[src/rtl/sram_mem_controller.sv]
// -----------------------------------------------------------------------------
// sram_mem_controller
//
// This module is a multi-cycle data-memory controller that sits between the
// pipeline MEM stage and an off-chip 16-bit asynchronous SRAM. It splits each
// 32-bit load or store into two halfword accesses: the low half first, then the
// high half. Each access is held on the SRAM pins for WAIT_CYCLES clocks.
// While a transaction is in flight, ready stays low, and the top level uses
// ~ready to freeze the pipeline.
//
// Handshake: the MEM stage raises rdEn or wrEn and holds the request,
// address and data stable for as long as ready is 0. The request is
// accepted on the first edge seen in IDLE. The transaction completes in
// DONE, where ready is 1 for exactly one cycle and the pipeline advances
// on that edge. A request that is still visible in DONE is taken only
// after the controller returns to IDLE. When rdEn and wrEn are both high,
// the write wins.
//
// Ports:
//   clk        system clock, rising edge
//   rst        asynchronous, active-low reset
//   rdEn/wrEn  load / store request from MEM stage
//   address    byte address; BASE_ADDR maps to SRAM halfword 0
//   writeData  store data
//   readData   load data, registered, changed only by reads
//   ready      1 = idle with no request, or transaction complete
//   sramAddr   SRAM halfword address
//   sramDqOut  SRAM write data
//   sramDqIn   SRAM read data
//   sramDqOe   1 = controller drives the DQ bus
//   sramWeN    SRAM write enable, active-low
//   dbgState   current FSM state (0 IDLE, 1 ACC_LO, 2 ACC_HI, 3 DONE)
// -----------------------------------------------------------------------------
module sram_mem_controller #(
  parameter logic [31:0] BASE_ADDR   = 32'd1024,
  parameter int          WAIT_CYCLES = 4,
  parameter int          SRAM_AW     = 18
) (
  input  logic               clk,
  input  logic               rst,
  input  logic               rdEn,
  input  logic               wrEn,
  input  logic [31:0]        address,
  input  logic [31:0]        writeData,
  output logic [31:0]        readData,
  output logic               ready,
  output logic [SRAM_AW-1:0] sramAddr,
  output logic [15:0]        sramDqOut,
  input  logic [15:0]        sramDqIn,
  output logic               sramDqOe,
  output logic               sramWeN,
  output logic [1:0]         dbgState
);

  typedef enum logic [1:0] {
    S_IDLE   = 2'd0,
    S_ACC_LO = 2'd1,
    S_ACC_HI = 2'd2,
    S_DONE   = 2'd3
  } state_t;

  localparam logic [3:0] CNT_LAST = 4'(WAIT_CYCLES - 1);

  state_t             r_state;
  state_t             w_next_state;
  logic [3:0]         r_cnt;
  logic [3:0]         w_next_cnt;
  logic [SRAM_AW-2:0] r_word;
  logic [31:0]        r_wdata;
  logic               r_is_wr;
  logic [31:0]        r_read_data;

  logic               w_req;
  logic               w_cnt_last;
  logic               w_accept;
  logic [31:0]        w_offset;
  logic               w_unused;

  assign w_req      = rdEn | wrEn;
  assign w_cnt_last = (r_cnt == CNT_LAST);
  assign w_accept   = (r_state == S_IDLE) && w_req;

  // Only the halfword-pair index is kept. The subtraction wraps, and the
  // bits above the SRAM range are dropped without a range check.
  assign w_offset = address - BASE_ADDR;
  assign w_unused = ^{w_offset[31:SRAM_AW+1], w_offset[1:0]};

  // State register and phase counter
  always_ff @(posedge clk or negedge rst) begin
    if (!rst) begin
      r_state <= S_IDLE;
      r_cnt   <= 4'd0;
    end else begin
      r_state <= w_next_state;
      r_cnt   <= w_next_cnt;
    end
  end

  // Transaction latches
  always_ff @(posedge clk or negedge rst) begin
    if (!rst) begin
      r_word  <= '0;
      r_wdata <= 32'd0;
      r_is_wr <= 1'b0;
    end else if (w_accept) begin
      r_word  <= w_offset[SRAM_AW:2];
      r_wdata <= writeData;
      r_is_wr <= wrEn;
    end
  end

  // Each read half is captured on the last cycle of its phase. This gives
  // the SRAM the whole wait window to settle.
  always_ff @(posedge clk or negedge rst) begin
    if (!rst) begin
      r_read_data <= 32'd0;
    end else if (!r_is_wr && w_cnt_last) begin
      if (r_state == S_ACC_LO) r_read_data[15:0]  <= sramDqIn;
      if (r_state == S_ACC_HI) r_read_data[31:16] <= sramDqIn;
    end
  end

  // Next-state and output decode
  always_comb begin
    w_next_state = r_state;
    w_next_cnt   = r_cnt;
    ready        = 1'b0;
    sramAddr     = '0;
    sramDqOut    = 16'd0;
    sramDqOe     = 1'b0;
    sramWeN      = 1'b1;

    case (r_state)
      S_IDLE: begin
        ready = ~w_req;
        if (w_req) begin
          w_next_state = S_ACC_LO;
          w_next_cnt   = 4'd0;
        end
      end
      S_ACC_LO: begin
        sramAddr  = {r_word, 1'b0};
        sramDqOut = r_is_wr ? r_wdata[15:0] : 16'd0;
        sramDqOe  = r_is_wr;
        sramWeN   = ~r_is_wr;
        if (w_cnt_last) begin
          w_next_cnt   = 4'd0;
          w_next_state = S_ACC_HI;
        end else begin
          w_next_cnt = r_cnt + 4'd1;
        end
      end
      S_ACC_HI: begin
        sramAddr  = {r_word, 1'b1};
        sramDqOut = r_is_wr ? r_wdata[31:16] : 16'd0;
        sramDqOe  = r_is_wr;
        sramWeN   = ~r_is_wr;
        if (w_cnt_last) begin
          w_next_cnt   = 4'd0;
          w_next_state = S_DONE;
        end else begin
          w_next_cnt = r_cnt + 4'd1;
        end
      end
      S_DONE: begin
        ready        = 1'b1;
        w_next_state = S_IDLE;
      end
      default: begin
        w_next_state = S_IDLE;
      end
    endcase
  end

  assign readData = r_read_data;
  assign dbgState = r_state;

endmodule

[config.mk]
export PLATFORM = asap7
export DESIGN_NAME = sram_mem_controller
export DESIGN_NICKNAME = d
export VERILOG_FILES = /design/src/rtl/sram_mem_controller.sv
export SDC_FILE = /design/constraint.sdc
export NUM_CORES = 1
export LEC_CHECK = 0
export BUFFER_PORTS_ARGS = -buffer_cell BUFx2_ASAP7_75t_R
export CAP_MARGIN = 5
export CORE_MARGIN = 1.5
export CORE_UTILIZATION = 53
export CORNER = WC
export DETAILED_ROUTE_END_ITERATION = 12
export PLACE_DENSITY = 0.82
export SYNTH_ARGS = -nofsm -noshare
export SYNTH_HDL_FRONTEND = slang
export SYNTH_SLANG_ARGS = --single-unit
[constraint.sdc]
# times in ps, capacitances in fF
create_clock -name clk -period 480 [get_ports clk]
set_input_delay 72 -clock clk [delete_from_list [all_inputs] [get_ports clk]]
set_output_delay 72 -clock clk [all_outputs]
set_load 2 [all_outputs]
==> reports/results.txt, run 1 <==
Synth top area share - 52.5%
Core Region - 118 sq um
Share of synthesized registers carrying an async set or reset - 100%
Worst Path Required - 408 ps
Post-synth top flop - DFFASRHQNx1
Ys Warns - 1
CP Capture Type - output port
Final ANT Viol Nets - 0
First-pass DRT Iterations - 4
Most common cell after layout, fill and taps aside - BUFx2
First-pass GRT wire length - 2170 um
Internal power - 607 uW
Worst Max-Slew Pin Slew - 200 ps
Static leakage - 870 nW
Final hold violations - 0
H-tree Lvls - 3
Power density over the cells - 11,500 nW/um^2
WL M4 - 170 um
DP Wirelength - 1020 um
Worst setup path class - reg2out
Ranking of synthesized cells by area - DFFASRHQNx1 (52%), NOR2x1 (8.3%), OA21x2 (6.3%)
Hold Path Cell Cnt - 2
CTS tree - built
Status - complete, no violations
Final Max Slew Viols - 0
Max-cap violation count - 0
Vias/cell - 6.13
Clock sinks - 88
Simple-gate share of the synthesized area - 20.0%
Die H - 14.0 um
Reg2Reg Depth - 6
Net Sw Power - 372 uW
Die Wd - 14.0 um
Leading area contributor after synthesis - DFFASRHQNx1
Total Power - 980 uW
Xor/xnor share of the synthesized area - 1.28%
Initial core utilization - 54.0%
I/O pins - 155
Worst-path fanout max - 8
Wire per inst - 1.88 um
Fill count - 577
GR Util All Layers - 8.54%
DRT iter0 DRCs - 90
Largest family of logic cells by synthesized area - simple AND/OR/NAND/NOR gates
Final core occ - 72.2%
Share of layout cells above drive strength 1 - 41.6%
Most frequent cells in the layout - BUFx2 (168), DFFASRHQNx1 (88), TIEHIx1 (88), NOR2x1 (60), AO21x1 (43)
Final period util - 98.7%
Inserted Clock Buffers - 9
RD Place Congestion - 0.540
Switching share of power - 38.0%
Register area share after synthesis - 52.5%
CTS max path bufs - 2
FF-to-FF Start - dbgState[0]$_DFFE_PN0P_
CTS Root Cell - BUFx4
Syn Area/Cell - 0.154 sq um
Sequential fraction of design power - 37.0%
Gate power share - 52.7%
Max frequency - 2110 MHz
WL M2 - 490 um
Synth cell types - 28
HP Start - writeData[3]
Cell Area, Synth - 63.6 sq um
Final min period - 474 ps
Clk pwr share - 10.3%
Syn Inst Count - 414
Crit path launch - dbgState[1]$_DFFE_PN0P_
Die Area - 195 sq um
VDD IR max - 6.53 mV
Final setup viols - 0
Layout area overhead - 33.8%
Clk slew on worst S/H paths - 36 ps
#FFs+latches synth - 88
Vias in the first global route - 4,355
Compound-Gate Fraction of Synth Area - 18.2%
Worst min-delay path class - in2reg
RSZ-0062 raised after global routing - true
Post-synthesis adder-cell area fraction - 0%
Setup Skew - 5.39 ps
Ant. Diodes - 0
Rows - 40
Final WL - 1450 um
Largest net degree at the start of global routing - 55
Critical Path AT - 402 ps
Routed M3 length - 706 um
Vias - 4,721
Worst hold slack - 6.70 ps
Residual DRC - 0
Rel. slew slack - 37.5%
Final nets - 770
PortBufs - 139
Clock Latency Late Sink - 92 ps
Overflow after GRT - 0
Startpoint types - flip-flop
## per-layer routing
| metal | track usage (%) | vias to the layer above |
|---|---|---|
| M1 | - | 1787 |
| M2 | 19.1 | 2532 |
| M3 | 15.6 | 323 |
| M4 | 3.68 | 77 |
| M5 | 3.99 | 2 |
| M6 | 0 | 0 |
| M7 | 0 | - |
## sequential cells by signal, indices dropped and copies added (netlist names)
register	cells
dbgState	2
r_cnt	4
r_is_wr	1
r_wdata	32
r_word	17
readData	32
## synth_stat cells (3+ instances only)
library cell and number:
AND2x2 19, AND3x1 6, AO21x1 44, AOI21x1 6, BUFx12f 4, BUFx2 7, BUFx3 10, BUFx4f 3
BUFx6f 4, DFFASRHQNx1 88, INVx1 36, NAND2x1 43, NOR2x1 60, OA21x2 39, OAI21x1 5, OAI22x1 16
OR2x2 3, OR3x1 5, OR4x1 3, OR5x1 3, XNOR2x2 3
## cells by family after synthesis
logic type / Yosys count
AOI/OAI and AO/OA: 111
xor gates and xnor gates: 5
buffers and inverters: 66
DFF: 88
other: 1
and+or+nand+nor: 143
## area by class of cell
type                       count  area, sq um  share of cell area, %
multi-input combinational    260         25.3                   29.8
tie                           88         3.85                   4.53
clock buffer                  13         1.55                   1.82
sequential                    88         33.4                   39.2
timing repair buffer         201         16.7                   19.7
clock inverter                 2        0.146                  0.171
tap                           80         2.33                   2.74
inverter                      38         1.75                   2.06
## repair_timing
item                                    CTS  global route
setup buffers                             5             4
hold buffers                              0            36
endpoints found under the setup margin   36            19
resized for setup                        17            36
gates cloned                              2             2
endpoints found under the hold margin     0            36
pin swaps                                 2             5
## per-stage QoR
step                      worst slack [ps]  instance area, sq um  std cells  TNS [ps]
final                                 6.24                  85.1        770         0
after global routing                 -12.3                  85.1        770      -109
after CTS                            0.773                  80.7        728         0
after detailed placement              61.1                  77.9        706         0
after global placement                63.8                  77.9        706         0
after floorplan                       87.5                  67.4        501         0
## worst paths after layout
path	end	slack, ps
max	sramDqOut[12]	6
min	r_wdata[3]$_DFFE_PN0P_	7
max reg2reg	readData[4]$_DFFE_PN0P_	64
min reg2reg	r_word[8]$_DFFE_PN0P_	87
max in group asynchronous	readData[3]$_DFFE_PN0P_	329
min in group asynchronous	r_wdata[5]$_DFFE_PN0P_	16
## critical path, cell delays in order, from the launching register on
cell         delay (ps)
DFFASRHQNx1         104
BUFx6f               41
INVx4                14
NAND2x2              22
BUFx6f               41
OAI22x1              21
AND2x2               38
BUFx6f               25
## power groups by stage
stage	clock [mW]	combinational, mW	sequential, mW
after global placement	0	0.464	0.367
after detailed placement	0	0.470	0.369
final	0.101	0.517	0.362
after global routing	0.108	0.544	0.368
after CTS	0.102	0.488	0.362
after floorplan	0	0.367	0.360
No activity file was read; power rests on OpenSTA's default activity.
==> run 2, diff against run 1 <==
--- a/config.mk
+++ b/config.mk
@@ -11,7 +11,9 @@
 export CORE_UTILIZATION = 53
 export CORNER = WC
 export DETAILED_ROUTE_END_ITERATION = 12
+export HOLD_SLACK_MARGIN = 8.0
 export PLACE_DENSITY = 0.82
+export SETUP_SLACK_MARGIN = 20.0
 export SYNTH_ARGS = -nofsm -noshare
 export SYNTH_HDL_FRONTEND = slang
 export SYNTH_SLANG_ARGS = --single-unit
==> run 2 against run 1 <==
Net effect:
- cell count increased by 3.1%
- sequential cell count unchanged
- global-route usage increased by 0.42 points
- register-to-register slack got worse by 19 ps
- count of clock-buffer cells in the layout unchanged
- critical path type unchanged
- largest cell class unchanged
==> reports/results.txt, run 2 (synthesized netlist as in run 1, its figures left out) <==
Startpoint types - flip-flop (unchanged)
RD Place Congestion - 0.540 (unchanged)
First-pass DRT Iterations - 3 (was 4)
DP Wirelength - 1020 um (unchanged)
Worst hold slack - 12.0 ps (was 6.70 ps)
WL M4 - 176 um (was 170 um)
Final hold violations - 0 (unchanged)
Max-cap violation count - 0 (unchanged)
RSZ-0062 raised after global routing - true (unchanged)
Clk slew on worst S/H paths - 38 ps (was 36 ps)
Vias in the first global route - 4,648 (was 4,355)
CP Capture Type - output port (unchanged)
CTS Root Cell - BUFx4 (unchanged)
FF-to-FF Start - dbgState[1]$_DFFE_PN0P_ (was dbgState[0]$_DFFE_PN0P_)
Final setup viols - 0 (unchanged)
Wire per inst - 1.85 um (was 1.88 um)
I/O pins - 155 (unchanged)
Worst Max-Slew Pin Slew - 206 ps (was 200 ps)
Critical Path AT - 398 ps (was 402 ps)
DRT iter0 DRCs - 114 (was 90)
Vias/cell - 6.09 (was 6.13)
Final min period - 470 ps (was 474 ps)
Clock Latency Late Sink - 92 ps (about the same)
Final nets - 794 (was 770)
Ant. Diodes - 0 (unchanged)
Worst-path fanout max - 8 (unchanged)
Worst Path Required - 408 ps (about the same)
Die Area - 195 sq um (unchanged)
Worst setup margin - 9.67 ps (was 6.24 ps)
Vias - 4,833 (was 4,721)
Worst min-delay path class - in2async (was in2reg)
H-tree Lvls - 3 (unchanged)
Die Wd - 14.0 um (unchanged)
Worst setup path class - reg2out (unchanged)
Final WL - 1470 um (was 1450 um)
GR Util All Layers - 8.96% (was 8.54%)
Residual DRC - 0 (unchanged)
Largest net degree at the start of global routing - 55 (unchanged)
Static leakage - 900 nW (was 870 nW)
VDD IR max - 6.37 mV (was 6.53 mV)
Share of layout cells above drive strength 1 - 43.6% (was 41.6%)
Clock sinks - 88 (unchanged)
Routed M3 length - 715 um (was 706 um)
Initial core utilization - 54.0% (unchanged)
Most common cell after layout, fill and taps aside - BUFx2 (unchanged)
CTS max path bufs - 2 (unchanged)
CTS tree - built (unchanged)
Final Max Slew Viols - 0 (unchanged)
First-pass GRT wire length - 2280 um (was 2170 um)
Setup Skew - 5.63 ps (was 5.39 ps)
Die H - 14.0 um (unchanged)
Max frequency - 2130 MHz (was 2110 MHz)
Final period util - 98.0% (was 98.7%)
DP Worst Slack - 61.1 ps (unchanged)
Rel. slew slack - 35.5% (was 37.5%)
Crit path launch - dbgState[1]$_DFFE_PN0P_ (unchanged)
WL M2 - 498 um (was 490 um)
Status - complete, no violations (unchanged)
Overflow after GRT - 0 (unchanged)
Final ANT Viol Nets - 0 (unchanged)
Core Region - 118 sq um (unchanged)
Fill count - 561 (was 577)
PortBufs - 139 (unchanged)
Rows - 40 (unchanged)
Power density over the cells - 11,400 nW/um^2 (was 11,500 nW/um^2)
Inserted Clock Buffers - 9 (unchanged)
Most frequent cells in the layout - BUFx2 (188), DFFASRHQNx1 (88), TIEHIx1 (88), NOR2x1 (60), AO21x1 (43) (was BUFx2 (168), DFFASRHQNx1 (88), TIEHIx1 (88), NOR2x1 (60), AO21x1 (43))
Layout area overhead - 36.7% (was 33.8%)
-- run 2: final cells by class --
class / count / area [sq um] / area share [%]
flip-flops and latches: 88 / 33.4 / 38.4
tie cells: 88 / 3.85 / 4.43
clock buffers: 13 / 1.55 / 1.78
repair buffers: 225 / 18.6 / 21.4
well taps: 80 / 2.33 / 2.68
clock inverters: 2 / 0.146 / 0.168
inverters: 38 / 1.76 / 2.03
multi-input cells: 260 / 25.3 / 29.1
-- run 2: final timing paths --
check	to	slack, ps	cells after the start
worst max-delay path	sramDqOut[12]	10	7
worst min-delay path	r_wdata[16]$_DFFE_PN0P_	12	1
worst max register to register	readData[4]$_DFFE_PN0P_	45	8
worst min register to register	r_word[11]$_DFFE_PN0P_	86	1
max in group asynchronous	readData[27]$_DFFE_PN0P_	328	2
min in group clk	r_word[14]$_DFFE_PN0P_	17	3
-- run 2: per-stage QoR --
stage	std cells	setup TNS, ps	power, mW	utilization, %	cell area (sq um)
2_1_floorplan	501	0	0.726	-	67.4
3_3_place_gp	706	0	0.830	66.1	77.9
3_5_place_dp	706	0	0.838	66.1	77.9
4_1_cts	779	0	0.967	71.8	84.6
5_1_grt	794	-23.2	1.03	73.8	86.9
6_report	794	0	0.991	73.8	86.9
-- run 2: where the power goes --
| group | leakage, nW | total (mW) | internal (mW) | switching (mW) |
|---|---|---|---|---|
| logic | 661 | 0.527 | 0.274 | 0.253 |
| registers | 210 | 0.362 | 0.293 | 0.0686 |
| clock network | 28.8 | 0.101 | 0.0471 | 0.0541 |
-- run 2: repair_timing --
action | 4_1_cts | 5_1_grt
gates resized for setup | 23 | 37
pin swaps | 3 | 10
hold buffers | 47 | 9
setup endpoints to repair | 37 | 37
hold endpoints to repair | 50 | 17
setup buffers | 7 | 6
gates cloned | 4 | 0
-- run 2: critical path, stage by stage, from the launching register on --
cell	delay [ps]
DFFASRHQNx1	92
BUFx6f	37
INVx4	14
NAND2x2	31
BUFx6f	43
OAI22x1	20
AND2x2	37
BUFx6f	27
-- run 2: routing by layer --
metal  vias to the layer above  part of all wire (%)  global-route usage (%)
M7                           -                     0                       0
M6                           0                     0                       0
M5                           2                   5.5                    3.82
M4                          74                    12                    3.46
M3                         333                    49                    17.7
M2                        2590                    34                    19.1
M1                        1834                     -                       -
==> run 3, diff against run 2 <==
--- a/config.mk
+++ b/config.mk
@@ -5,6 +5,7 @@
 export SDC_FILE = /design/constraint.sdc
 export NUM_CORES = 1
 export LEC_CHECK = 0
+export ABC_AREA = 1
 export BUFFER_PORTS_ARGS = -buffer_cell BUFx2_ASAP7_75t_R
 export CAP_MARGIN = 5
 export CORE_MARGIN = 1.5
==> run 3 against run 2 <==
Net effect:
- the run now ends with setup timing unresolved
- sequential cell count unchanged
- wire length up 3.3%
- synthesized area up 4.0%
- power up 9.0%
- non-clock buffer count up 9
- die area up 3.1%
- count of clock-buffer cells in the layout up 3
- cell count up 5.7%
- critical path depth unchanged
- sequential share of layout area down 2.3 points
- sequential power down 2%
- combinational power up 16%
- critical path type unchanged
==> reports/results.txt, run 3 <==
Status - finished with violations (was complete, no violations)
Violated checks - setup timing
First-pass DRT Iterations - 2 (was 3)
Setup Skew - 6.34 ps (was 5.63 ps)
Clk slew on worst S/H paths - 36 ps (was 38 ps)
Ys Warns - 1 (unchanged)
Vias - 5,154 (was 4,833)
Wire per inst - 1.81 um (was 1.85 um)
Total placed cells including tap cells - 745 (was 706)
Sequential Area - 33.4 sq um (unchanged)
Max frequency - 2060 MHz (was 2130 MHz)
Syn Area/Cell - 0.148 sq um (was 0.154 sq um)
Crit path largest cell delay - 101 ps (was 92 ps)
WL M2 - 502 um (was 498 um)
Synth cell count leaders - DFFASRHQNx1 (88), OAI21x1 (72), NOR2x1 (67) (was DFFASRHQNx1 (88), NOR2x1 (60), AO21x1 (44))
Critical Path Slowest Stage Cell - DFFASRHQNx1 (unchanged)
Max-cap violation count - 0 (unchanged)
Vias/cell - 6.14 (was 6.09)
RD Place Congestion - 0.536 (was 0.540)
CTS max path bufs - 2 (unchanged)
RSZ-0062 raised after global routing - true (unchanged)
Clock sinks - 88 (unchanged)
Ranking of synthesized cells by area - DFFASRHQNx1 (50%), OAI21x1 (13%), NOR2x1 (8.9%) (was DFFASRHQNx1 (52%), NOR2x1 (8.3%), OA21x2 (6.3%))
Inserted Clock Buffers - 9 (unchanged)
Worst path depth - 7 (unchanged)
CTS Root Cell - BUFx4 (unchanged)
#FFs+latches synth - 88 (unchanged)
Final core occ - 76.9% (was 73.8%)
CTS tree - built (unchanged)
Fin cells - 839 (was 794)
PortBufs - 139 (unchanged)
Most common cell after layout, fill and taps aside - BUFx2 (unchanged)
Synth cell types - 24 (was 28)
Clock Latency Late Sink - 92 ps (about the same)
Syn Inst Count - 447 (was 414)
Share of synthesized registers carrying an async set or reset - 100% (unchanged)
Rel. slew slack - 43.7% (was 35.5%)
Worst Path Required - 408 ps (about the same)
Die H - 14.2 um (was 14.0 um)
Routed M3 length - 767 um (was 715 um)
Startpoint types - flip-flop (unchanged)
Worst-path fanout max - 14 (was 8)
H-tree Lvls - 3 (unchanged)
Residual DRC - 0 (unchanged)
I/O pins - 155 (unchanged)
Final period util - 101% (was 98.0%)
CP Cell Sequence - BUFx3, INVx3, NAND2x2, NAND2x2, INVx6, NOR2x1, BUFx3 (was BUFx6f, INVx4, NAND2x2, BUFx6f, OAI22x1, AND2x2, BUFx6f)
Final Max Slew Viols - 0 (unchanged)
Vias in the first global route - 4,909 (was 4,648)
Final setup viols - 15 (was 0)
Count leader, synth - DFFASRHQNx1 (unchanged)
First-pass GRT wire length - 2360 um (was 2280 um)
Worst min-delay path class - in2reg (was in2async)
CP Capture Type - output port (unchanged)
Worst setup margin - -6.32 ps (was 9.67 ps)
Leading area contributor after synthesis - DFFASRHQNx1 (unchanged)
Final min period - 486 ps (was 470 ps)
Synth top area share - 50.5% (was 52.5%)
Power density over the cells - 11,700 nW/um^2 (was 11,400 nW/um^2)
Post-synthesis adder-cell area fraction - 0% (unchanged)
Share of layout cells above drive strength 1 - 39.4% (was 43.6%)
Total Power - 1.08 mW (was 991 uW)
Register area share after synthesis - 50.5% (was 52.5%)
Layout area overhead - 39.8% (was 36.7%)
Most frequent cells in the layout - BUFx2 (183), DFFASRHQNx1 (88), TIEHIx1 (88), OAI21x1 (72), NOR2x1 (66) (was BUFx2 (188), DFFASRHQNx1 (88), TIEHIx1 (88), NOR2x1 (60), AO21x1 (43))
WL M4 - 180 um (was 176 um)
Simple-gate share of the synthesized area - 15.9% (was 20.0%)
Worst Path Buf+Inv - 4 (unchanged)
Worst path top cell family by delay - buffers and inverters (unchanged)
DRT iter0 DRCs - 84 (was 114)
Largest net degree at the start of global routing - 47 (was 55)
Largest family of logic cells by synthesized area - compound AO/OA/AOI/OAI gates (was simple AND/OR/NAND/NOR gates)
Area of the multi-input gates - 27.8 sq um (was 25.3 sq um)
Reg2Reg Depth - 8 (unchanged)
Cell Area, Synth - 66.1 sq um (was 63.6 sq um)
Xor/xnor share of the synthesized area - 1.46% (was 1.28%)
Post-synth top flop - DFFASRHQNx1 (unchanged)
Die Area - 201 sq um (was 195 sq um)
Initial core utilization - 55.0% (was 54.0%)
Static leakage - 962 nW (was 900 nW)
Final hold violations - 0 (unchanged)
Worst setup path class - reg2out (unchanged)
GR Util All Layers - 9.13% (was 8.96%)
DP Wirelength - 1120 um (was 1020 um)
VDD IR max - 7.55 mV (was 6.37 mV)
Final ANT Viol Nets - 0 (unchanged)
Final nets - 838 (was 794)
Die Wd - 14.2 um (was 14.0 um)
Fill count - 579 (was 561)
Overflow after GRT - 0 (unchanged)
Compound-Gate Fraction of Synth Area - 24.2% (was 18.2%)
Final WL - 1520 um (was 1470 um)
Core Region - 120 sq um (was 118 sq um)
Critical Path AT - 414 ps (was 398 ps)
Rows - 40 (unchanged)
Worst Max-Slew Pin Slew - 180 ps (was 206 ps)
DP Worst Slack - 43.2 ps (was 61.1 ps)
Ant. Diodes - 0 (unchanged)
Hold Path Cell Cnt - 3
run 3: cell count changes in the layout (fill, tap and decap cells not counted), sizes merged, moves of 3 or more:
cell / previous run / this run
NAND2: 44 / 17
BUF: 238 / 250
OA21: 39 / 2
OAI22: 16 / 19
OR4: 3 / 0
AND3: 6 / 0
INV: 40 / 68
AND2: 19 / 26
OAI21: 5 / 72
NOR2: 60 / 67
OR5: 3 / 0
run 3: repair_timing:
item | CTS | global route
resized for setup | 44 | 28
hold endpoints to repair | 58 | 20
hold buffers | 48 | 11
pin swaps | 4 | 2
setup buffers | 9 | 8
setup endpoints to repair | 37 | 37
cloned | 0 | 2
run 3: final timing paths:
check | startpoint | end | slack [ps]
max | dbgState[1]$_DFFE_PN0P_ | sramAddr[11] | -6
min | address[14] | r_word[13]$_DFFE_PN0P_ | 19
max reg2reg | dbgState[1]$_DFFE_PN0P_ | r_wdata[24]$_DFFE_PN0P_ | 53
min reg2reg | r_word[8]$_DFFE_PN0P_ | r_word[8]$_DFFE_PN0P_ | 85
max in group asynchronous | rst | readData[22]$_DFFE_PN0P_ | 298
min in group asynchronous | rst | readData[13]$_DFFE_PN0P_ | 25
run 3: layer usage:
metal  up-vias  share of wire, %  GRT usage [%]
M1        1944                 -              -
M5           0               4.6           2.92
M2        2777                33           19.1
M4          76                12           3.59
M6           0                 0              0
M3         357                50           19.0
M7           -                 0              0
run 3: report_power, final:
group | internal (mW) | switching (mW) | total [mW]
Clock | 0.0647 | 0.0520 | 0.117
Sequential | 0.296 | 0.0576 | 0.354
Combinational | 0.286 | 0.323 | 0.610
run 3: area by class of cell:
cell class | instances | area share (%)
Sequential cell | 88 | 36.1
Multi-Input combinational cell | 265 | 30.0
Timing Repair Buffer | 234 | 21.4
Tie cell | 88 | 4.16
Inverter | 68 | 3.47
Tap cell | 80 | 2.52
Clock buffer | 16 | 2.30
run 3: worst register-to-register path, delay by kind of cell (launching register included):
family,cells,stage delay (ps)
buffers and inverters,4,160
DFF,1,101
and+or+nand+nor,3,112
AOI/OAI and AO/OA,1,27
run 3: metrics by stage:
step	setup TNS (ps)	hold slack (ps)	instance area (sq um)
after floorplan	0	43.8	69.9
after global placement	0	83.8	82.1
after detailed placement	0	84.9	82.1
after CTS	-21.5	8.02	89.9
after global routing	-507	14.7	92.4
final	-53.7	19.4	92.4
run 3: cell families after synthesis:
| kind of cell | after synthesis |
|---|---|
| and+or+nand+nor | 115 |
| xor gates and xnor gates | 6 |
| buffers and inverters | 93 |
| DFF | 88 |
| AOI/OAI and AO/OA | 144 |
| other | 1 |
